[config.mk]
export PLATFORM = ihp-sg13g2
export DESIGN_NAME = prbs_next_word
export DESIGN_NICKNAME = d
export VERILOG_FILES = /design/src/rtl/prbs_pkg.sv /design/src/rtl/prbs_next_word.sv
export SDC_FILE = /design/constraint.sdc
export NUM_CORES = 1
export LEC_CHECK = 0
export BUFFER_PORTS_ARGS = -buffer_cell sg13g2_buf_2
export CAP_MARGIN = 10
export CORE_AREA = 20 20 91 94
export DETAILED_ROUTE_END_ITERATION = 6
export DIE_AREA = 0 0 111 114
export GPL_ROUTABILITY_DRIVEN = 0
export PLACE_DENSITY = 0.86
export SETUP_SLACK_MARGIN = 0.1
export SYNTH_ARGS = -nofsm -noshare
export SYNTH_HDL_FRONTEND = slang
export SYNTH_SLANG_ARGS = --single-unit
[constraint.sdc]
create_clock -name vclk -period 5.4
set_clock_uncertainty 0.05 [all_clocks]
set_input_delay 1.35 -clock vclk [all_inputs]
set_output_delay 1.35 -clock vclk [all_outputs]
set_load 0.03 [all_outputs]
[src/rtl/prbs_pkg.sv]
// Shared definitions for the PRBS checker: polynomial selection, tap table,
// lock FSM states and small sizing helpers.
package prbs_pkg;

    localparam int HISTW = 31;

    typedef enum logic [1:0] {
        MODE_PRBS7  = 2'd0,
        MODE_PRBS15 = 2'd1,
        MODE_PRBS23 = 2'd2,
        MODE_PRBS31 = 2'd3
    } prbs_mode_e;

    typedef enum logic {
        HUNT   = 1'b0,
        LOCKED = 1'b1
    } lock_state_e;

    // Recurrence b[n] = b[n-n_tap] ^ b[n-m_tap]
    typedef struct packed {
        logic [4:0] n;
        logic [4:0] m;
    } taps_t;

    function automatic taps_t mode_taps(input logic [1:0] mode);
        taps_t t;
        case (mode)
            MODE_PRBS7:  t = '{n: 5'd7,  m: 5'd6};
            MODE_PRBS15: t = '{n: 5'd15, m: 5'd14};
            MODE_PRBS23: t = '{n: 5'd23, m: 5'd18};
            default:     t = '{n: 5'd31, m: 5'd28};
        endcase
        return t;
    endfunction

    function automatic int popcount_width(input int w);
        return $clog2(w + 1);
    endfunction

endpackage

[src/rtl/prbs_next_word.sv]
// Combinational word-wide PRBS step: expected word from history, plus the
// history after shifting in either the reference bits or the expected bits.
module prbs_next_word
    import prbs_pkg::*;
#(
    parameter int WORDWIDTH = 15
) (
    input  logic [HISTW-1:0]     hist,
    input  logic [1:0]           mode,
    input  logic                 use_ref,
    input  logic [WORDWIDTH-1:0] ref_bits,
    output logic [WORDWIDTH-1:0] expected,
    output logic [HISTW-1:0]     hist_next
);

    localparam int SW = HISTW + WORDWIDTH;
    localparam int IW = $clog2(SW);

    // seq[0] is the oldest history bit; seq[HISTW+i] is bit i of this word.
    always_comb begin : unroll
        logic [SW-1:0] seq;
        logic [IW-1:0] idx_n;
        logic [IW-1:0] idx_m;
        taps_t         taps;
        taps     = mode_taps(mode);
        seq      = '0;
        expected = '0;
        seq[HISTW-1:0] = hist;
        for (int i = 0; i < WORDWIDTH; i++) begin
            idx_n = IW'(HISTW + i - int'(taps.n));
            idx_m = IW'(HISTW + i - int'(taps.m));
            expected[i]    = seq[idx_n] ^ seq[idx_m];
            seq[HISTW + i] = use_ref ? ref_bits[i] : expected[i];
        end
        hist_next = seq[SW-1 -: HISTW];
    end

endmodule

==> report_table.html, run 1 <==
<table>
<tr><th>Metric</th><th>Value</th></tr>
<tr><th colspan="2">Hold path</th></tr>
<tr><td>Worst hold endpoint</td><td>hist_next[7]</td></tr>
<tr><td>Classification of the worst-slack hold path</td><td>in -&gt; out</td></tr>
<tr><td>Hold-critical path depth</td><td>2</td></tr>
<tr><td>Beginning of the worst hold path</td><td>hist[22]</td></tr>
<tr><th colspan="2">Layout</th></tr>
<tr><td>Fraction of layout cells with a size suffix above 1</td><td>0.349</td></tr>
<tr><td>Final Core Density</td><td>0.687</td></tr>
<tr><td>Post-layout net count</td><td>329</td></tr>
<tr><td>Area of the multi-input gates</td><td>2260 sq um</td></tr>
<tr><td>Seq. cell area</td><td>0 sq um</td></tr>
<tr><td>Clk_buf instances</td><td>0</td></tr>
<tr><td>Number of antenna cells inserted</td><td>0</td></tr>
<tr><td>Area growth from synthesis to layout</td><td>25.7%</td></tr>
<tr><td>Sequential cells</td><td>0</td></tr>
<tr><td>Count of fill cells added during filler insertion</td><td>266</td></tr>
<tr><th colspan="2">Drt</th></tr>
<tr><td>Final wirelength</td><td>8130 microns</td></tr>
<tr><td>DR iter-0 viols</td><td>115</td></tr>
<tr><td>Pre-antenna DRT Iters</td><td>4</td></tr>
<tr><td>Metal4 routed wirelength</td><td>approximately 300 microns</td></tr>
<tr><td>Routed wire length on Metal3</td><td>between 3000 and 4000 microns</td></tr>
<tr><td>Number of nets with antenna violations after routing</td><td>0</td></tr>
<tr><td>DRC viols</td><td>0</td></tr>
<tr><td>Number of vias per cell</td><td>6.21</td></tr>
<tr><td>Detailed-route wire length per cell</td><td>29.2 microns</td></tr>
<tr><td>Vias</td><td>1725</td></tr>
<tr><td>Metal2 Routed Length</td><td>4130 microns</td></tr>
<tr><th colspan="2">Global route</th></tr>
<tr><td>Global-route wire length before repair</td><td>11800 microns</td></tr>
<tr><td>Maximum number of pins on one net before global-route repair</td><td>9</td></tr>
<tr><td>Global route total overflow</td><td>0</td></tr>
<tr><td>Gr usage total</td><td>0.0841</td></tr>
<tr><td>Vias in the first global route</td><td>1740</td></tr>
<tr><td>Number of antenna violations at the first check in global routing</td><td>0</td></tr>
<tr><th colspan="2">Setup path</th></tr>
<tr><td>Crit path top cell by count</td><td>sg13g2_buf_1</td></tr>
<tr><td>Cell-by-cell trace of the critical path</td><td>buf_2 &gt; buf_1 &gt; buf_1 &gt; buf_1 &gt; mux4_1 &gt; nor3_1 &gt; a22oi_1 &gt; nand4_1 &gt; a21oi_1 &gt; xor2_1 &gt; buf_2</td></tr>
<tr><td>Category of the worst setup path capture point</td><td>output port</td></tr>
<tr><td>Worst endpoint required time</td><td>4.00 ns</td></tr>
<tr><td>Critical-path maximum fanout</td><td>8</td></tr>
<tr><td>Crit start category</td><td>input pin</td></tr>
<tr><td>Data arrival time of the critical path</td><td>between 3 and 4 ns</td></tr>
<tr><td>Standard cell with the maximum stage delay on the critical path</td><td>sg13g2_buf_1</td></tr>
<tr><td>Number of buffer and inverter stages on the critical path</td><td>5</td></tr>
<tr><td>Crit path kind</td><td>in -&gt; out</td></tr>
<tr><td>Crit path max-delay family</td><td>buffers and inverters</td></tr>
<tr><td>Largest incremental delay on the critical path</td><td>0.24 ns</td></tr>
<tr><th colspan="2">Logic synthesis</th></tr>
<tr><td>Number of cells produced by synthesis</td><td>197</td></tr>
<tr><td>Count of yosys warnings during synthesis</td><td>0</td></tr>
<tr><td>Area contributors post-synth</td><td>sg13g2_mux4_1 (26%), sg13g2_xnor2_1 (11%), sg13g2_mux2_1 (9.0%)</td></tr>
<tr><td>Per-instance average area after synthesis</td><td>13.3 sq um</td></tr>
<tr><td>Share of the synthesized area in the top cell type</td><td>0.261</td></tr>
<tr><td>Share of the yosys chip area belonging to registers</td><td>0</td></tr>
<tr><td>Largest area contributor in the netlist</td><td>sg13g2_mux4_1</td></tr>
<tr><td>Count of different cell masters after synthesis</td><td>31</td></tr>
<tr><td>Post-synthesis instance area</td><td>2630 sq um</td></tr>
<tr><td>Number of nets produced by synthesis</td><td>246</td></tr>
<tr><th colspan="2">Placed design</th></tr>
<tr><td>Half-perimeter wire length after placement</td><td>around 7000 microns</td></tr>
<tr><td>Number of port buffers</td><td>95</td></tr>
<tr><th colspan="2">STA</th></tr>
<tr><td>Max-fanout violation count</td><td>0</td></tr>
<tr><td>Final period utilization</td><td>0.845</td></tr>
<tr><td>Final Max Slew Viols</td><td>0</td></tr>
<tr><td>Worst slew pin tran</td><td>0.373 ns</td></tr>
<tr><td>Relative slew slack</td><td>0.851</td></tr>
<tr><td>Final setup violation count</td><td>0</td></tr>
<tr><td>Maximum achievable frequency</td><td>0.219 GHz</td></tr>
<tr><td>Final count of hold timing violations</td><td>0</td></tr>
<tr><td>Setup repair after global routing missed its margin</td><td>false</td></tr>
<tr><td>Period minus WS final</td><td>4.56 ns</td></tr>
<tr><td>Total negative setup slack</td><td>0 ns</td></tr>
<tr><th colspan="2">Power and ir drop</th></tr>
<tr><td>Dominant power group</td><td>combinational cells</td></tr>
<tr><td>Pleak</td><td>0.113 uW</td></tr>
<tr><td>Power Dens Cells</td><td>approximately 60 nW/um^2</td></tr>
<tr><td>Combinational share of power</td><td>1.000</td></tr>
<tr><td>Fraction of power consumed by sequential logic</td><td>0</td></tr>
<tr><td>Internal power contribution</td><td>82.2 uW</td></tr>
<tr><td>Proportion of total power due to net switching</td><td>0.584</td></tr>
<tr><td>Switch Pwr</td><td>115 uW</td></tr>
<tr><td>Combinational-cell power consumption</td><td>198 uW</td></tr>
<tr><td>Worst-case vdd ir drop</td><td>0.443 mV</td></tr>
<tr><td>Power of the sequential group</td><td>0 uW</td></tr>
<tr><th colspan="2">Die</th></tr>
<tr><td>Placement row count</td><td>18</td></tr>
<tr><td>Floorplan die area</td><td>12700 sq um</td></tr>
<tr><td>Standard cell core area</td><td>between 4000 and 5000 sq um</td></tr>
<tr><td>Initial standard-cell utilization of the core</td><td>0.547</td></tr>
<tr><td>Width of the chip</td><td>around 110 microns</td></tr>
<tr><td>Tap cell instance count</td><td>0</td></tr>
<tr><td>I/O pins</td><td>95</td></tr>
<tr><td>Die Y</td><td>~110 microns</td></tr>
<tr><th colspan="2">Clock network</th></tr>
<tr><td>Count of buffers added by post-CTS timing repair for setup</td><td>0</td></tr>
<tr><td>Hold-fix buffers, CTS</td><td>0</td></tr>
<tr><td>CTS resizes</td><td>0</td></tr>
<tr><th colspan="2">Job</th></tr>
<tr><td>Number of max-cap violations</td><td>0</td></tr>
<tr><th colspan="2">Status</th></tr>
<tr><td>Outcome</td><td>complete, no violations</td></tr>
</table>
==> cell families (layout without fill, tap and decap cells) <==
logic type	count (synthesis)	after routing	share of synthesized area
AOI/OAI and AO/OA	42	42	0.160
xor gates and xnor gates	28	28	0.155
buffers and inverters	41	122	0.141
muxes	31	31	0.351
and+or+nand+nor	55	55	0.193
==> through the flow <==
stage	power [uW]	worst slack, ns	hold slack, ns	cell area [sq um]	std cells
floorplan	135	1.04	2.76	2630	197
global placement	196	0.912	2.83	3300	278
detailed placement	198	0.852	2.83	3300	278
CTS	199	0.846	2.83	3300	278
global route	211	0.689	2.85	3300	278
finish	198	0.837	2.83	3300	278
==> worst max path at each step <==
| stage | start | end | cells past startpoint |
|---|---|---|---|
| final | mode[1] | expected[13] | 11 |
| after global placement | mode[1] | expected[13] | 11 |
| after global routing | mode[1] | expected[12] | 11 |
| after detailed placement | mode[1] | expected[13] | 11 |
| after CTS | mode[1] | expected[13] | 11 |
| after floorplan | mode[1] | expected[12] | 8 |
==> power groups by stage <==
stage | Clock, uW | Combinational [uW] | Sequential [uW]
after floorplan | 0 | 135 | 0
after global placement | 0 | 196 | 0
after detailed placement | 0 | 198 | 0
after CTS | 0 | 199 | 0
after global routing | 0 | 211 | 0
==> cell type report <==
class | count | share of cell area
Multi-Input combinational cell | 156 | 0.683
Timing Repair Buffer | 112 | 0.299
Inverter | 10 | 0.0181
==> synth_stat cells, types with 2 or more instances <==
master,n
sg13g2_nand3_1,3
sg13g2_inv_1,9
sg13g2_a21o_1,4
sg13g2_buf_1,23
sg13g2_buf_2,4
sg13g2_buf_8,2
sg13g2_xor2_1,9
sg13g2_nor4_1,3
sg13g2_nor2b_1,5
sg13g2_and2_1,4
sg13g2_a21oi_1,16
sg13g2_mux2_1,13
sg13g2_nor3_1,7
sg13g2_o21ai_1,12
sg13g2_nand2_1,11
sg13g2_xnor2_1,19
sg13g2_mux4_1,18
sg13g2_a221oi_1,2
sg13g2_nand2b_1,6
sg13g2_nor2_1,7
sg13g2_nand4_1,3
sg13g2_a22oi_1,8
==> metal layers <==
layer | up-vias | global-route usage | share of wire
Metal1 | 884 | - | -
Metal2 | 785 | 0.218 | 0.51
Metal3 | 56 | 0.131 | 0.45
Metal4 | 0 | 0 | 0.036
Metal5 | - | 0 | 0
==> placed cells by master (no fill, tap or decap), drive strengths merged <==
master / netlist / final
xnor2: 19 / 19
a21oi: 16 / 16
or4: 1 / 1
or2: 1 / 1
nand4: 3 / 3
nand3b: 1 / 1
and2: 4 / 4
nor3: 7 / 7
inv: 10 / 10
mux4: 18 / 18
or3: 1 / 1
nand3: 3 / 3
and3: 1 / 1
a21o: 4 / 4
nor2: 7 / 7
xor2: 9 / 9
a22oi: 8 / 8
nand2b: 6 / 6
o21ai: 12 / 12
buf: 31 / 112
nor4: 4 / 4
a221oi: 2 / 2
mux2: 13 / 13
nor2b: 5 / 5
nand2: 11 / 11
Note: power is estimated with default switching activity, not from simulation.
==> inputs of run 2 (changes only) <==
--- a/config.mk
+++ b/config.mk
@@ -5,13 +5,14 @@
 export SDC_FILE = /design/constraint.sdc
 export NUM_CORES = 1
 export LEC_CHECK = 0
+export ABC_AREA = 1
 export BUFFER_PORTS_ARGS = -buffer_cell sg13g2_buf_2
 export CAP_MARGIN = 10
-export CORE_AREA = 20 20 91 94
+export CORE_AREA = 20 20 94 97
 export DETAILED_ROUTE_END_ITERATION = 6
-export DIE_AREA = 0 0 111 114
+export DIE_AREA = 0 0 114 117
 export GPL_ROUTABILITY_DRIVEN = 0
-export PLACE_DENSITY = 0.86
+export PLACE_DENSITY = 0.8
 export SETUP_SLACK_MARGIN = 0.1
 export SYNTH_ARGS = -nofsm -noshare
 export SYNTH_HDL_FRONTEND = slang
==> constraint.sdc (replaced) <==
create_clock -name vclk -period 4.5
set_clock_uncertainty 0.05 [all_clocks]
set_input_delay 1.125 -clock vclk [all_inputs]
set_output_delay 1.125 -clock vclk [all_outputs]
set_load 0.03 [all_outputs]
==> run 2 against run 1 <==
Compared with the run above:
- utilization shrank 5.5 points
- sequential share of layout area is the same
- global-route usage grew 0.51 points
- die area grew 5.4%
- non-clock buffer count shrank 3
- sequential cell count is the same
- clock-buffer cell count is the same
- worst hold slack lost 0.47 ns
- via count grew 25%
- routed wire length grew 6.9%
- power grew 4.1%
- first-iteration DRC count grew 58%
==> report_table.html, run 2 <==
<table>
<tr><th>Metric</th><th>Value</th></tr>
<tr><th colspan="2">Die</th></tr>
<tr><td>Width of the chip</td><td>114 microns (+2.7%)</td></tr>
<tr><td>Die Y</td><td>117 microns (+2.6%)</td></tr>
<tr><td>Standard cell core area</td><td>5270 sq um (+9.9%)</td></tr>
<tr><td>Tap cell instance count</td><td>0 (unchanged)</td></tr>
<tr><td>I/O pins</td><td>95 (unchanged)</td></tr>
<tr><td>Initial standard-cell utilization of the core</td><td>0.500 (-0.0470)</td></tr>
<tr><td>Floorplan die area</td><td>13300 sq um (+5.4%)</td></tr>
<tr><td>Placement row count</td><td>19 (+1)</td></tr>
<tr><th colspan="2">STA</th></tr>
<tr><td>Relative slew slack</td><td>0.864 (+0.0127)</td></tr>
<tr><td>Max-fanout violation count</td><td>0 (unchanged)</td></tr>
<tr><td>Final Max Slew Viols</td><td>0 (unchanged)</td></tr>
<tr><td>Total negative setup slack</td><td>0 ns (unchanged)</td></tr>
<tr><td>Period minus WS final</td><td>4.02 ns</td></tr>
<tr><td>Final count of hold timing violations</td><td>0 (unchanged)</td></tr>
<tr><td>Final WS setup</td><td>0.484 ns (-0.353 ns)</td></tr>
<tr><td>Setup repair after global routing missed its margin</td><td>false</td></tr>
<tr><td>Maximum achievable frequency</td><td>0.249 GHz</td></tr>
<tr><td>Final period utilization</td><td>0.892</td></tr>
<tr><td>Final setup violation count</td><td>0 (unchanged)</td></tr>
<tr><td>Worst slew pin tran</td><td>0.341 ns (-0.0318 ns)</td></tr>
<tr><th colspan="2">Logic synthesis</th></tr>
<tr><td>Dominant combinational cell family by area after synthesis</td><td>simple AND/OR/NAND/NOR gates</td></tr>
<tr><td>Synthesized-area fraction occupied by ao, oa, aoi and oai cells</td><td>0.113 (-0.0474)</td></tr>
<tr><td>Post-synthesis instance area</td><td>2640 sq um (+0.41%)</td></tr>
<tr><td>Share of the synthesized netlist area taken by xor and xnor gates</td><td>0.0385 (-0.116)</td></tr>
<tr><td>Share of the yosys chip area belonging to registers</td><td>0 (unchanged)</td></tr>
<tr><td>Count leader, synth</td><td>sg13g2_nand2_1</td></tr>
<tr><td>Share of the synthesized area in the top cell type</td><td>0.262 (+0.000279)</td></tr>
<tr><td>Count of different cell masters after synthesis</td><td>30 (-3.2%)</td></tr>
<tr><td>Count of yosys warnings during synthesis</td><td>0 (unchanged)</td></tr>
<tr><td>Largest area contributor in the netlist</td><td>sg13g2_nand2_1</td></tr>
<tr><td>Mux contribution to synthesized area</td><td>0.0206 (-0.330)</td></tr>
<tr><td>Number of nets produced by synthesis</td><td>360 (+46%)</td></tr>
<tr><td>Post-synthesis share of cell area spent on and, or, nand and nor gates</td><td>0.635 (+0.442)</td></tr>
<tr><td>Top cell types by occurrence after synthesis</td><td>sg13g2_nand2_1 (95), sg13g2_inv_1 (39), sg13g2_nand3_1 (34)</td></tr>
<tr><td>Number of cells produced by synthesis</td><td>311 (+58%)</td></tr>
<tr><td>Per-instance average area after synthesis</td><td>8.48 sq um (-36%)</td></tr>
<tr><td>Area contributors post-synth</td><td>sg13g2_nand2_1 (26%), sg13g2_nand3_1 (12%), sg13g2_inv_1 (8.1%)</td></tr>
<tr><th colspan="2">Power and ir drop</th></tr>
<tr><td>Combinational-cell power consumption</td><td>206 uW (+4%)</td></tr>
<tr><td>Power of the sequential group</td><td>0 uW</td></tr>
<tr><td>Pleak</td><td>0.134 uW (+19%)</td></tr>
<tr><td>Combinational share of power</td><td>1.000 (about the same)</td></tr>
<tr><td>Fraction of power consumed by sequential logic</td><td>0 (unchanged)</td></tr>
<tr><td>Power Dens Cells</td><td>61.7 nW/um^2 (+3.0%)</td></tr>
<tr><td>Dominant power group</td><td>combinational cells</td></tr>
<tr><td>Worst-case vdd ir drop</td><td>1.04 mV (+130%)</td></tr>
<tr><td>Switch Pwr</td><td>132 uW (+14%)</td></tr>
<tr><td>Internal power contribution</td><td>74.0 uW (-10%)</td></tr>
<tr><td>Design Power</td><td>206 uW (+4.1%)</td></tr>
<tr><td>Proportion of total power due to net switching</td><td>0.640 (+0.0561)</td></tr>
<tr><th colspan="2">Placed design</th></tr>
<tr><td>Number of port buffers</td><td>95 (unchanged)</td></tr>
<tr><td>Half-perimeter wire length after placement</td><td>7810 microns (+9.3%)</td></tr>
<tr><td>Worst setup slack after placement</td><td>0.531 ns (-0.320 ns)</td></tr>
<tr><th colspan="2">Drt</th></tr>
<tr><td>Final wirelength</td><td>8690 microns (+6.9%)</td></tr>
<tr><td>Metal4 routed wirelength</td><td>388 microns (+32%)</td></tr>
<tr><td>Number of vias per cell</td><td>5.49 (-11%)</td></tr>
<tr><td>Metal2 Routed Length</td><td>4450 microns (+7.6%)</td></tr>
<tr><td>Number of nets with antenna violations after routing</td><td>0 (unchanged)</td></tr>
<tr><td>DRC viols</td><td>0 (unchanged)</td></tr>
<tr><td>Pre-antenna DRT Iters</td><td>4 (unchanged)</td></tr>
<tr><td>DR iter-0 viols</td><td>182 (+58%)</td></tr>
<tr><td>Vias</td><td>2164 (+25%)</td></tr>
<tr><td>Routed wire length on Metal3</td><td>3850 microns (+4.1%)</td></tr>
<tr><td>Detailed-route wire length per cell</td><td>22.1 microns (-25%)</td></tr>
<tr><th colspan="2">Layout</th></tr>
<tr><td>Number of antenna cells inserted</td><td>0 (unchanged)</td></tr>
<tr><td>Final Core Density</td><td>0.632 (-0.0552)</td></tr>
<tr><td>Seq. cell area</td><td>0 sq um (unchanged)</td></tr>
<tr><td>Area growth from synthesis to layout</td><td>26.5%</td></tr>
<tr><td>Most frequent cells in the layout</td><td>sg13g2_nand2_1 (95), sg13g2_buf_2 (95), sg13g2_inv_1 (39)</td></tr>
<tr><td>Post-layout net count</td><td>445 (+35%)</td></tr>
<tr><td>Fraction of layout cells with a size suffix above 1</td><td>0.292 (-0.0570)</td></tr>
<tr><td>Sequential cells</td><td>0 (unchanged)</td></tr>
<tr><td>Clk_buf instances</td><td>0 (unchanged)</td></tr>
<tr><th colspan="2">Global route</th></tr>
<tr><td>Number of antenna violations at the first check in global routing</td><td>0 (unchanged)</td></tr>
<tr><td>Global route total overflow</td><td>0 (unchanged)</td></tr>
<tr><td>Vias in the first global route</td><td>2146 (+23%)</td></tr>
<tr><td>GRT Metal2 Usage</td><td>0.224 (+0.00574)</td></tr>
<tr><td>Global-route wire length before repair</td><td>13700 microns (+16%)</td></tr>
<tr><td>Global-route track usage on Metal4</td><td>0.000701 (+0.000701)</td></tr>
<tr><td>GRT busiest layer</td><td>Metal2</td></tr>
<tr><td>GR Metal3 Demand/Resource</td><td>0.140 (+0.00951)</td></tr>
<tr><td>Maximum number of pins on one net before global-route repair</td><td>9 (unchanged)</td></tr>
<tr><td>Gr usage total</td><td>0.0892 (+0.00507)</td></tr>
<tr><th colspan="2">Status</th></tr>
<tr><td>Outcome</td><td>complete, no violations</td></tr>
<tr><th colspan="2">Setup path</th></tr>
<tr><td>Data arrival time of the critical path</td><td>2.84 ns (-0.32 ns)</td></tr>
<tr><td>Category of the worst setup path capture point</td><td>output port</td></tr>
<tr><td>Crit start category</td><td>input pin</td></tr>
<tr><td>Critical-path maximum fanout</td><td>8 (unchanged)</td></tr>
<tr><td>Crit path kind</td><td>in -&gt; out</td></tr>
<tr><td>Worst endpoint required time</td><td>3.32 ns (-0.68 ns)</td></tr>
<tr><th colspan="2">Clock network</th></tr>
<tr><td>CTS resizes</td><td>0 (unchanged)</td></tr>
<tr><td>Count of buffers added by post-CTS timing repair for setup</td><td>0 (unchanged)</td></tr>
<tr><td>Hold-fix buffers, CTS</td><td>0 (unchanged)</td></tr>
<tr><th colspan="2">Job</th></tr>
<tr><td>Number of max-cap violations</td><td>0 (unchanged)</td></tr>
<tr><th colspan="2">Hold path</th></tr>
<tr><td>Classification of the worst-slack hold path</td><td>in -&gt; out</td></tr>
</table>
run 2: changes by cell type after synthesis, moves of 5 or more:
cell	previous run	this run
sg13g2_a22oi_1	8	3
sg13g2_buf_1	23	18
sg13g2_inv_1	9	39
sg13g2_mux2_1	13	3
sg13g2_mux4_1	18	0
sg13g2_nand2_1	11	95
sg13g2_nand2_2	0	10
sg13g2_nand3_1	3	34
sg13g2_nor2_1	7	27
sg13g2_nor2_2	0	5
sg13g2_xnor2_1	19	2
run 2: worst paths after layout:
kind	start	slack, ns	depth (start not counted)	endpoint
setup / recovery	mode[1]	0.48	15	hist_next[26]
hold / removal	hist[30]	2.37	2	hist_next[15]
run 2: cell type report:
type | instances | area [sq um]
inverter | 42 | 245
fill | 343 | 1940
multi-input combinational | 243 | 2130
timing repair buffer | 109 | 963
run 2: critical path: stages:
cell and delay (ns):
sg13g2_buf_2 0.10, sg13g2_buf_1 0.19, sg13g2_nor2_2 0.13, sg13g2_buf_1 0.16, sg13g2_a22oi_1 0.16, sg13g2_nand3_1 0.13, sg13g2_xnor2_1 0.14, sg13g2_nand2_1 0.05
sg13g2_o21ai_1 0.07, sg13g2_nand2_1 0.06, sg13g2_and3_1 0.12, sg13g2_xnor2_1 0.14, sg13g2_nand2_1 0.08, sg13g2_o21ai_1 0.05, sg13g2_buf_2 0.14
run 2: cells by family after synthesis:
group	count (synthesis)
AOI/OAI and AO/OA	31
xor gates and xnor gates	7
buffers and inverters	68
muxes	3
and+or+nand+nor	202
run 2: metal layers:
metal | up-vias | share of wire
Metal1 | 1127 | -
Metal2 | 940 | 0.51
Metal3 | 97 | 0.44
Metal4 | 0 | 0.045
Metal5 | - | 0
run 2: power by group through the flow:
stage	clock network, uW	registers (uW)	logic (uW)
floorplan	0	0	136
global placement	0	0	204
detailed placement	0	0	206
CTS	0	0	206
global route	0	0	224
run 2: per-stage QoR:
step,cell area [sq um],instances,hold WS (ns)
floorplan,2640,311,2.31
global placement,3330,394,2.37
detailed placement,3330,394,2.37
CTS,3330,394,2.37
global route,3330,394,2.37
finish,3330,394,2.37
